### src/rtl/rfblackwidow_dcache_wbuf_if.sv
// Bus interface for the dcache store write buffer.
// Groups the store-capture port, the data-RAM write port and the load
// forwarding port. The master side drives stores, RAM acks and load
// lookups. The slave side is the buffer itself.
interface rfblackwidow_dcache_wbuf_if #(
    parameter int AWID  = 32,
    parameter int DATAW = 256
);
    logic                 wr;
    logic [AWID-1:0]      wadr;
    logic [DATAW-1:0]     wdat;
    logic [DATAW/8-1:0]   wsel;
    logic                 full;
    logic                 empty;
    logic                 ovf;
    logic                 ram_req;
    logic [AWID-1:0]      ram_adr;
    logic [DATAW-1:0]     ram_dat;
    logic [DATAW/8-1:0]   ram_sel;
    logic                 ram_ack;
    logic [AWID-1:0]      ld_adr;
    logic                 fwd_hit;
    logic [DATAW-1:0]     fwd_dat;
    logic [DATAW/8-1:0]   fwd_sel;

    modport master (
        output wr, wadr, wdat, wsel, ram_ack, ld_adr,
        input  full, empty, ovf, ram_req, ram_adr, ram_dat, ram_sel,
               fwd_hit, fwd_dat, fwd_sel
    );

    modport slave (
        input  wr, wadr, wdat, wsel, ram_ack, ld_adr,
        output full, empty, ovf, ram_req, ram_adr, ram_dat, ram_sel,
               fwd_hit, fwd_dat, fwd_sel
    );
endinterface

### src/rtl/rfblackwidow_dcache_wbuf.sv
// Store write buffer sitting behind the dcache write-enable generator.
// Stores are queued as line entries, drained to the data RAM through a
// req/ack handshake, and forwarded to loads so stale RAM data is never used.
// Optional macro RFBW_DCWB_COALESCE_EN merges a store into the youngest entry
// when both target the same line. This happens only if that entry is not the head
// being issued or loaded.
module rfblackwidow_dcache_wbuf #(
    parameter int DEPTH = 4,
    parameter int AWID  = 32,
    parameter int DATAW = 256
) (
    input  logic                       clk,
    input  logic                       rst,
    rfblackwidow_dcache_wbuf_if.slave  bus
);

    localparam int SELW = DATAW / 8;
    localparam int OFS  = $clog2(SELW);
    localparam int LW   = AWID - OFS;
    localparam int PW   = $clog2(DEPTH);
    localparam int CW   = PW + 1;

    typedef enum logic {IDLE, ISSUE} state_t;

    state_t            state, state_nxt;

    logic [LW-1:0]     ent_line [DEPTH];
    logic [DATAW-1:0]  ent_dat  [DEPTH];
    logic [SELW-1:0]   ent_sel  [DEPTH];
    logic [DEPTH-1:0]  ent_vld;

    logic [PW-1:0]     wptr, rptr, rptr_nx1;
    logic [CW-1:0]     count, count_nxt;
    logic              full_r, empty_r, ovf_r;

    logic [AWID-1:0]   ram_adr_r;
    logic [DATAW-1:0]  ram_dat_r;
    logic [SELW-1:0]   ram_sel_r;

    logic              pop, alloc, merge, drop, wr_en, load_head;
    logic [PW-1:0]     wr_idx, load_idx;
    logic [LW-1:0]     wline, lline, head_line;
    logic [DATAW-1:0]  wr_dat, head_dat;
    logic [SELW-1:0]   wr_sel, head_sel;

    logic              fwd_hit_c;
    logic [DATAW-1:0]  fwd_dat_c;
    logic [SELW-1:0]   fwd_sel_c;
    logic [PW-1:0]     fidx;

`ifdef RFBW_DCWB_COALESCE_EN
    logic [PW-1:0]     ypt;
    logic [DATAW-1:0]  wmask;
`endif

    assign wline    = bus.wadr[AWID-1:OFS];
    assign lline    = bus.ld_adr[AWID-1:OFS];
    assign rptr_nx1 = rptr + PW'(1);

`ifdef RFBW_DCWB_COALESCE_EN
    // Youngest entry index and byte-expanded store mask for merging
    always_comb begin
        ypt = wptr - PW'(1);
        wmask = '0;
        for (int b = 0; b < SELW; b++) begin
            wmask[b*8 +: 8] = {8{bus.wsel[b]}};
        end
    end
`endif

    // Decide whether a store allocates, merges or is dropped, and what gets written
    always_comb begin
`ifdef RFBW_DCWB_COALESCE_EN
        merge  = bus.wr && (count >= CW'(2)) && (ent_line[ypt] == wline);
        wr_idx = merge ? ypt : wptr;
        wr_dat = merge ? ((ent_dat[ypt] & ~wmask) | (bus.wdat & wmask)) : bus.wdat;
        wr_sel = merge ? (ent_sel[ypt] | bus.wsel) : bus.wsel;
`else
        merge  = 1'b0;
        wr_idx = wptr;
        wr_dat = bus.wdat;
        wr_sel = bus.wsel;
`endif
        alloc     = bus.wr && !merge && (!full_r || pop);
        drop      = bus.wr && !merge && full_r && !pop;
        wr_en     = alloc || merge;
        count_nxt = count + CW'(alloc) - CW'(pop);
    end

    // Drain FSM state register
    always_ff @(posedge clk or posedge rst) begin
        if (rst) state <= IDLE;
        else     state <= state_nxt;
    end

    // Drain FSM next-state logic
    always_comb begin
        state_nxt = state;
        case (state)
            IDLE:    if (count != '0) state_nxt = ISSUE;
            ISSUE:   if (pop && (count_nxt == '0)) state_nxt = IDLE;
            default: state_nxt = IDLE;
        endcase
    end

    // Drain FSM outputs: request, pop strobe and head reload control
    always_comb begin
        bus.ram_req = (state == ISSUE);
        pop         = (state == ISSUE) && bus.ram_ack;
        load_head   = ((state == IDLE) && (count != '0)) || (pop && (count_nxt != '0));
        load_idx    = (state == IDLE) ? rptr : rptr_nx1;
    end

    // Head source, bypassing an entry written this same cycle
    always_comb begin
        if (wr_en && (wr_idx == load_idx)) begin
            head_line = wline;
            head_dat  = wr_dat;
            head_sel  = wr_sel;
        end else begin
            head_line = ent_line[load_idx];
            head_dat  = ent_dat[load_idx];
            head_sel  = ent_sel[load_idx];
        end
    end

    // Pointers, occupancy and status flags
    always_ff @(posedge clk or posedge rst) begin
        if (rst) begin
            wptr    <= '0;
            rptr    <= '0;
            count   <= '0;
            full_r  <= 1'b0;
            empty_r <= 1'b1;
            ovf_r   <= 1'b0;
        end else begin
            wptr    <= wptr + PW'(alloc);
            rptr    <= rptr + PW'(pop);
            count   <= count_nxt;
            full_r  <= (count_nxt == CW'(DEPTH));
            empty_r <= (count_nxt == '0);
            ovf_r   <= ovf_r | drop;
        end
    end

    // Entry valid bits; a new allocation wins over a pop of the same slot
    always_ff @(posedge clk or posedge rst) begin
        if (rst) begin
            ent_vld <= '0;
        end else begin
            for (int i = 0; i < DEPTH; i++) begin
                if (alloc && (wptr == PW'(i)))     ent_vld[i] <= 1'b1;
                else if (pop && (rptr == PW'(i)))  ent_vld[i] <= 1'b0;
            end
        end
    end

    // Entry payload storage, qualified by the valid bits so no reset needed
    always_ff @(posedge clk) begin
        if (wr_en) begin
            ent_line[wr_idx] <= wline;
            ent_dat[wr_idx]  <= wr_dat;
            ent_sel[wr_idx]  <= wr_sel;
        end
    end

    // RAM write-port registers, reloaded from the head entry
    always_ff @(posedge clk or posedge rst) begin
        if (rst) begin
            ram_adr_r <= '0;
            ram_dat_r <= '0;
            ram_sel_r <= '0;
        end else if (load_head) begin
            ram_adr_r <= {head_line, {OFS{1'b0}}};
            ram_dat_r <= head_dat;
            ram_sel_r <= head_sel;
        end
    end

    // Load forwarding: scan oldest to youngest so the youngest match wins
    always_comb begin
        fwd_hit_c = 1'b0;
        fwd_dat_c = '0;
        fwd_sel_c = '0;
        fidx      = rptr;
        for (int k = 0; k < DEPTH; k++) begin
            fidx = rptr + PW'(k);
            if (ent_vld[fidx] && (ent_line[fidx] == lline)) begin
                fwd_hit_c = 1'b1;
                fwd_dat_c = ent_dat[fidx];
                fwd_sel_c = ent_sel[fidx];
            end
        end
    end

    assign bus.full    = full_r;
    assign bus.empty   = empty_r;
    assign bus.ovf     = ovf_r;
    assign bus.ram_adr = ram_adr_r;
    assign bus.ram_dat = ram_dat_r;
    assign bus.ram_sel = ram_sel_r;
    assign bus.fwd_hit = fwd_hit_c;
    assign bus.fwd_dat = fwd_dat_c;
    assign bus.fwd_sel = fwd_sel_c;

endmodule

### src/flat_wrapper.sv
// flat-port wrapper written by rule: the top's interface ports become plain ports
module rfblackwidow_dcache_wbuf_flat 
#(
    parameter int DEPTH = 4,
    parameter int AWID  = 32,
    parameter int DATAW = 256
)
  (clk, rst, bus_wr, bus_wadr, bus_wdat, bus_wsel, bus_ram_ack, bus_ld_adr, bus_full, bus_empty, bus_ovf, bus_ram_req, bus_ram_adr, bus_ram_dat, bus_ram_sel, bus_fwd_hit, bus_fwd_dat, bus_fwd_sel);
  rfblackwidow_dcache_wbuf_if #(.AWID(AWID), .DATAW(DATAW)) bus_i ();
  input  logic clk;
  input  logic rst;
  input wire logic [$bits(bus_i.wr)-1:0] bus_wr;
  input wire logic [$bits(bus_i.wadr)-1:0] bus_wadr;
  input wire logic [$bits(bus_i.wdat)-1:0] bus_wdat;
  input wire logic [$bits(bus_i.wsel)-1:0] bus_wsel;
  input wire logic [$bits(bus_i.ram_ack)-1:0] bus_ram_ack;
  input wire logic [$bits(bus_i.ld_adr)-1:0] bus_ld_adr;
  output wire logic [$bits(bus_i.full)-1:0] bus_full;
  output wire logic [$bits(bus_i.empty)-1:0] bus_empty;
  output wire logic [$bits(bus_i.ovf)-1:0] bus_ovf;
  output wire logic [$bits(bus_i.ram_req)-1:0] bus_ram_req;
  output wire logic [$bits(bus_i.ram_adr)-1:0] bus_ram_adr;
  output wire logic [$bits(bus_i.ram_dat)-1:0] bus_ram_dat;
  output wire logic [$bits(bus_i.ram_sel)-1:0] bus_ram_sel;
  output wire logic [$bits(bus_i.fwd_hit)-1:0] bus_fwd_hit;
  output wire logic [$bits(bus_i.fwd_dat)-1:0] bus_fwd_dat;
  output wire logic [$bits(bus_i.fwd_sel)-1:0] bus_fwd_sel;
  assign bus_i.wr = bus_wr;
  assign bus_i.wadr = bus_wadr;
  assign bus_i.wdat = bus_wdat;
  assign bus_i.wsel = bus_wsel;
  assign bus_i.ram_ack = bus_ram_ack;
  assign bus_i.ld_adr = bus_ld_adr;
  assign bus_full = bus_i.full;
  assign bus_empty = bus_i.empty;
  assign bus_ovf = bus_i.ovf;
  assign bus_ram_req = bus_i.ram_req;
  assign bus_ram_adr = bus_i.ram_adr;
  assign bus_ram_dat = bus_i.ram_dat;
  assign bus_ram_sel = bus_i.ram_sel;
  assign bus_fwd_hit = bus_i.fwd_hit;
  assign bus_fwd_dat = bus_i.fwd_dat;
  assign bus_fwd_sel = bus_i.fwd_sel;
  rfblackwidow_dcache_wbuf #(.DEPTH(DEPTH), .AWID(AWID), .DATAW(DATAW)) u_core (.clk(clk), .rst(rst), .bus(bus_i));
endmodule
### config.mk
export PLATFORM = ihp-sg13g2
export DESIGN_NAME = rfblackwidow_dcache_wbuf_flat
export DESIGN_NICKNAME = d
export VERILOG_FILES = /design/src/rtl/rfblackwidow_dcache_wbuf_if.sv /design/src/rtl/rfblackwidow_dcache_wbuf.sv /design/src/flat_wrapper.sv
export SDC_FILE = /design/constraint.sdc
export NUM_CORES = 2
export LEC_CHECK = 0
export ABC_AREA = 1
export BUFFER_PORTS_ARGS = -buffer_cell sg13g2_buf_2
export CAP_MARGIN = 5
export CORE_MARGIN = 22
export CORE_UTILIZATION = 50
export CTS_BUF_LIST = sg13g2_buf_8
export CTS_CLUSTER_DIAMETER = 40
export DETAILED_ROUTE_END_ITERATION = 10
export GPL_ROUTABILITY_DRIVEN = 0
export GPL_TIMING_DRIVEN = 0
export PLACE_DENSITY = 0.69
export SYNTH_ARGS = -nofsm -noshare
export SYNTH_HDL_FRONTEND = slang
export SYNTH_SLANG_ARGS = --single-unit
### constraint.sdc
create_clock -name clk -period 9.15 [get_ports clk]
set_input_delay 1.83 -clock clk [delete_from_list [all_inputs] [get_ports clk]]
set_output_delay 1.83 -clock clk [all_outputs]
set_load 0.005 [all_outputs]
; Word-level counts from Yosys, hierarchy flattened
; Memories as Yosys holds them, arrays and structs flattened. A register that Yosys moved wholly into a read port is not among the register bits.
; Cells that the tools add are included.
[word_totals]
ff_bits = 15
mem_bits_rw = 1260
output_inout_bits = 613
elab_cells = 104
n_memories = 3
[mem_list]
columns = memory, words, width, read_ports, rd_ports_with_merged_regs, write_ports, line_no
row1 = u_core.ent_dat, 4, 256, 5, 1, 1, rfblackwidow_dcache_wbuf.sv:28  ; logic [DATAW-1:0] ent_dat [DEPTH];
row2 = u_core.ent_sel, 4, 32, 5, 1, 1, rfblackwidow_dcache_wbuf.sv:29  ; logic [SELW-1:0] ent_sel [DEPTH];
row3 = u_core.ent_line, 4, 27, 5, 1, 1, rfblackwidow_dcache_wbuf.sv:27  ; logic [LW-1:0] ent_line [DEPTH];
[classes]
n_addsub = 7
order_cmp = 4
eq_ne = 11
n_mux = 34
bitwise_logic = 2
n_reduce_logical = 32
[ops]
columns = cell, count
row1 = $mux W256, 4
row2 = $mux W32, 4
row3 = $eq A27 B27 Y1, 4
row4 = $mux W1, 20
row5 = $logic_and A1 B1 Y1, 19
row6 = $lt A2 B3 Y1 const B, 4
row7 = $bmux W1 S2, 4
row8 = $eq A2 B2 Y1 const B, 4
row9 = $reduce_bool A2 Y1, 4
row10 = $reduce_bool A3 Y1, 2
row11 = $add A2 B1 Y2, 2
row12 = $add A2 B2 Y2 const B, 2
row13 = $eq A2 B1 Y1 const B, 2
row14 = $logic_not A2 Y1, 2
row15 = $add A3 B1 Y3, 1
row16 = $eq A3 B3 Y1 const B, 1
row17 = $logic_not A3 Y1, 1
row18 = $sub A3 B1 Y3, 1
row19 = $add A2 B1 Y2 const B, 1
row20 = $logic_not A1 Y1, 2
row21 = $logic_or A1 B1 Y1, 2
row22 = $mux W2, 1
row23 = $pmux W1 S2, 1
row24 = $not A1 Y1, 1
row25 = $or A1 B1 Y1, 1

; Longest topological paths before layout
[depth]
word_depth = 9
ltp_mapped = 25
ltp_nobuf = 18

; Least setup slack after synthesis
; OpenSTA, ideal clock, no wires.
[synth_path]
path_type = input-to-output
start = input bus_ld_adr[13]
end = output bus_fwd_sel[22]
arrival_time_ns = 2.976
required_ns = 7.320
path_slack_ns = 4.344
cell_stages = 17
n_path_buf = 6
cell_sequence = buf_1 inv_1 xnor2_1 nor2_1 nand2_1 nor3_2 buf_8 inv_2 nor2_2 buf_8 buf_16 buf_16 buf_16 nor2_1 nor2_2 nor2b_2 nor2b_2
[synth_via]
elab_chain_len = 6
[synth_rtl]
columns = element, line_no
row1 = start: declaration, flat_wrapper.sv:17  ; input wire logic [$bits(bus_i.ld_adr)-1:0] bus_ld_adr;
row2 = $eq A27 B27 Y1, rfblackwidow_dcache_wbuf.sv:188  ; if (ent_vld[fidx] && (ent_line[fidx] == lline)) begin
row3 = $logic_and A1 B1 Y1, rfblackwidow_dcache_wbuf.sv:188
row4 = $mux W32 (3 in series), rfblackwidow_dcache_wbuf.sv:188
row5 = $mux W32 (*), rfblackwidow_dcache_wbuf.sv:188
row6 = end: declaration, flat_wrapper.sv:27  ; output wire logic [$bits(bus_i.fwd_sel)-1:0] bus_fwd_sel;
; Every way passes the cells marked *; elsewhere a longest branch is shown, timed or not.

; Worst setup path in the final report
[layout_path]
start = register u_core.rptr[0]
end = output bus_fwd_dat[253]
[layout_via]
elab_chain_len = 7
[layout_rtl]
columns = element, line_no
row1 = start: declaration, rfblackwidow_dcache_wbuf.sv:32  ; logic [PW-1:0] wptr, rptr, rptr_nx1;
row2 = start signal: assignment, rfblackwidow_dcache_wbuf.sv:138  ; rptr <= rptr + PW'(pop);
row3 = $add A2 B1 Y2 (tied with other cells), rfblackwidow_dcache_wbuf.sv:187  ; fidx = rptr + PW'(k);
row4 = $mem_v2 Z4 W27 (tied with other cells), -
row5 = $eq A27 B27 Y1 (tied with other cells), rfblackwidow_dcache_wbuf.sv:188
row6 = $logic_and A1 B1 Y1 / $mux W256 (equally long branches), rfblackwidow_dcache_wbuf.sv:188
row7 = $mux W256 (2 in series), rfblackwidow_dcache_wbuf.sv:188
row8 = $mux W256 (*), rfblackwidow_dcache_wbuf.sv:188
row9 = end: declaration, flat_wrapper.sv:26  ; output wire logic [$bits(bus_i.fwd_dat)-1:0] bus_fwd_dat;
; Every way passes the cells marked *; elsewhere a longest branch is shown, timed or not. The select of a mux whose other input is x is not followed.

==> metrics.md <==
| Metric | Value |
|---|---|
| Number of max-fanout violations in the final report | 8 |
| Post-detail-place hpwl | 668 mm |
| Worst skew pair latency | roughly 0.56 ns |
| Sequential share of the synthesized area | 34.1% |
| H-Tree Depth | 6 |
| Dominant synthesized flop cell | dfrbpq_1 |
| Clock skew | 0.0232 ns |
| Postcts setup bufs | 0 |
| Critical path's slowest cell | buf_1 |
| Crit share post-route | roughly 69% |
| Worst Path Required | roughly 7.3 ns |
| CP Capture Type | output port |
| Placed Area | 0.256 mm² |
| All-Layer GR Usage | about a fifth |
| Max stage delay on crit path | 0.29 ns |
| Via count | roughly 150k |
| Die extent in y | 720 µm |
| Fraction of layout cells with a size suffix above 1 | 13.0% |
| Beginning of the worst hold path | u_core.bus.ovf |
| IO Port Bufs | 927 |
| DRT iter0 DRCs | 13507 |
| Area Growth Syn to Fin | 18.5% |
| Final Hold Vio Count | 0 |
| Max Slew Vio Count | 0 |
| RSZ-0062 raised after global routing | false |
| PostCTS Resize Cnt | 0 |
| Initial antenna violation count | 50 |
| Worst path most repeated cell | buf_16 |
| Tapcell count | 0 |
| Syn avg cell area | 11.8 µm² |
| TritonCTS Sinks | 1590 |
| Synth Instances | 19311 |
| CTS tree | built |
| Dominant cell type by area after synthesis | dfrbpq_1 |
| Max Cap Viol | 0 |
| YS warnings | 1 |
| TritonRoute pass-1 iters | 6 |
| Fill cell count | 26616 |
| Synth area leaders | dfrbpq_1 (34%), o21ai_1 (15%), nand2_1 (15%) |
| CTS max path bufs | 4 |
| DP Cell Count | 22915 |
| Buf+Inv Stages, Crit Path | 17 |
| Relative slew slack | ~73% |
| DRC viols | 0 |
| Fin crit period | 6.36 ns |
| Netlist cell types | 33 |
| CP Launch Type | register |
| Yosys top cell area share | 34.1% |
| Final setup fails | 0 |
| Row cnt | 178 |
| Via/cell ratio | 6.17 |
| Worst VDD drop | between 10000 and 15000 µV |
| WS Path Type | register to output port |
| Most frequent cells after synthesis | nand2_1 (4613), o21ai_1 (3706), nor2_1 (2454) |
| Die X | roughly 720 µm |
| Core ar. | about 0.45 mm² |
| Crit Path Max Fanout | 8 |
| Number of synthesized register bits | 1590 |
| Failing checks | fanout limit |
| Number of global-route vias before repair | between 100k and 150k |
| First-pass GRT wire length | between 1000 and 1500 mm |
| Crit path DAT | 4.53 ns |
| Boundary Pins | 969 |
| Initial core utilization | 50.3% |
| Syn Std Cell Area | 0.229 mm² |
| Root buf cell | buf_8 |
| Antenna-violating nets left | 0 |
| Hold Buf Count CTS | 0 |
| Routed len/inst | 34.3 µm |
| CP startpoint | u_core.rptr[0] |
| Reg2reg start | u_core.rptr[0] |
| Most common cell in the netlist | nand2_1 |
| Reg clk slew, reported paths | 0.03 ns |
| Largest net degree at the start of global routing | 17 |
| Fmax | roughly 0.16 GHz |
| CP delay by family, top | buffers and inverters |
| Power per Cell Area | 183 mW/mm² |
| CTS buffer count | 447 |
| Lkg Pwr | 12900 nW |
| Die area | 0.519 mm² |
| Nets | roughly 24000 |
| Type of the worst min-delay path | register to register |
| Status | complete, but fails checks |
| Final Non-Filler Cells | approximately 24000 |
| Worst Tran Pin Value | slightly below 0.7 ns |
| Routed WL | between 800 and 900 mm |
| Total global routing overflow | 0 |
| Final instance area | 0.271 mm² |
report_power, final:
group          switching, mW  internal, mW  total, mW
Clock                   2.64          4.41       7.06
Combinational           18.9          8.74       27.6
Sequential             0.840          14.1       14.9
Total                   22.4          27.2       49.6
stage by stage:
stage / TNS (ns) / hold WS, ns / setup slack [ns] / utilization (%) / total power [mW]
after floorplan: 0 / 0.260 / 1.55 / - / 31.4
after global placement: -514.78 / 0.271 / -2.12 / 54.1 / 39.5
after detailed placement: 0 / 0.275 / 3.21 / 56.4 / 41.6
after CTS: 0 / 0.283 / 2.69 / 59.5 / 48.7
after global routing: 0 / 0.298 / 2.42 / 59.6 / 52.3
final: 0 / 0.280 / 2.79 / 59.6 / 49.6
path summary, 6_finish.rpt:
| kind | to | slack, ns | cells past startpoint |
|---|---|---|---|
| max in group asynchronous | u_core.bus.ram_dat[89] | 5.37 | 7 |
| min in group asynchronous | u_core.bus.ram_dat[36] | 2.43 | 4 |
| max | bus_fwd_dat[253] | 2.79 | 25 |
| min reg2reg | u_core.bus.ovf | 0.28 | 1 |
| max reg2reg | u_core.bus.ram_adr[29] | 5.20 | 19 |
| min | u_core.bus.ovf | 0.28 | 1 |
cell usage in the layout, fill, tap and decap left out:
| master | count |
|---|---|
| nor2b_1 | 323 |
| nor3_1 | 575 |
| nor2b_2 | 266 |
| nor2_1 | 2454 |
| and2_1 | 13 |
| nand2_1 | 4613 |
| a21oi_2 | 12 |
| tiehi | 1260 |
| buf_16 | 87 |
| o21ai_1 | 3706 |
| dfrbpq_1 | 1590 |
| buf_8 | 820 |
| nand2_2 | 128 |
| buf_2 | 1444 |
| a21oi_1 | 1499 |
| nor3_2 | 12 |
| buf_1 | 2714 |
| nand3_1 | 439 |
| mux2_1 | 3 |
| nand3b_1 | 5 |
| nor2_2 | 40 |
| a21o_1 | 2 |
| antennanp | 22 |
| inv_1 | 1322 |
| inv_2 | 76 |
| nand2b_2 | 2 |
| xor2_1 | 3 |
| buf_4 | 114 |
| inv_8 | 9 |
| inv_4 | 72 |
| xnor2_1 | 31 |
| nand4_1 | 1 |
| tielo | 5 |
| nand2b_1 | 33 |
metal layers:
layer,wire [µm],share of wire [%],track usage [%]
Metal3,380000,47,33.2
Metal5,12600,1.5,0.724
Metal2,333000,41,40.8
Metal4,86200,11,2.93
logic make-up (layout without fill, tap and decap cells):
logic type	after synthesis	count (layout)	synth area share (%)
xor gates and xnor gates	34	34	0.216
DFF	1590	1590	34.1
and+or+nand+nor	8904	8904	30.3
muxes	3	3	0.0238
buffers and inverters	3559	6658	14.6
other	2	1287	0.00635
AOI/OAI and AO/OA	5219	5219	20.7
flip-flops by register name, summed over array words and instances, names as in the netlist:
name	cells
u_core.bus.empty	1
u_core.bus.full	1
u_core.bus.ovf	1
u_core.bus.ram_adr	27
u_core.bus.ram_dat	256
u_core.bus.ram_req	1
u_core.bus.ram_sel	32
u_core.count	3
u_core.ent_dat	1024
u_core.ent_line	108
u_core.ent_sel	128
u_core.ent_vld	4
u_core.rptr	2
u_core.wptr	2
worst register-to-register path, stage delays in order (launching register included):
cell and delay [ns]:
dfrbpq_1 0.21, buf_16 0.10, buf_16 0.07, buf_1 0.28, buf_8 0.17, buf_1 0.27
buf_16 0.15, buf_1 0.20, buf_8 0.17, xnor2_1 0.10, buf_2 0.14, buf_4 0.21
buf_2 0.18, buf_1 0.38, buf_2 0.27, buf_1 0.34, o21ai_1 0.14, o21ai_1 0.22
a21oi_1 0.12, a21oi_1 0.11
layout make-up:
class,instances,area [µm²],share of cell area [%]
multi-input cells,14160,117000,43.3
flip-flops and latches,1590,77900,28.7
plain buffers,2292,26400,9.75
repair buffers,2355,18800,6.93
clock buffers,532,12500,4.63
tie cells,1265,9180,3.39
inverters,1267,6920,2.55
clock inverters,212,1780,0.656
diodes,22,120,0.0442
Power figures use the tool's default switching activity.
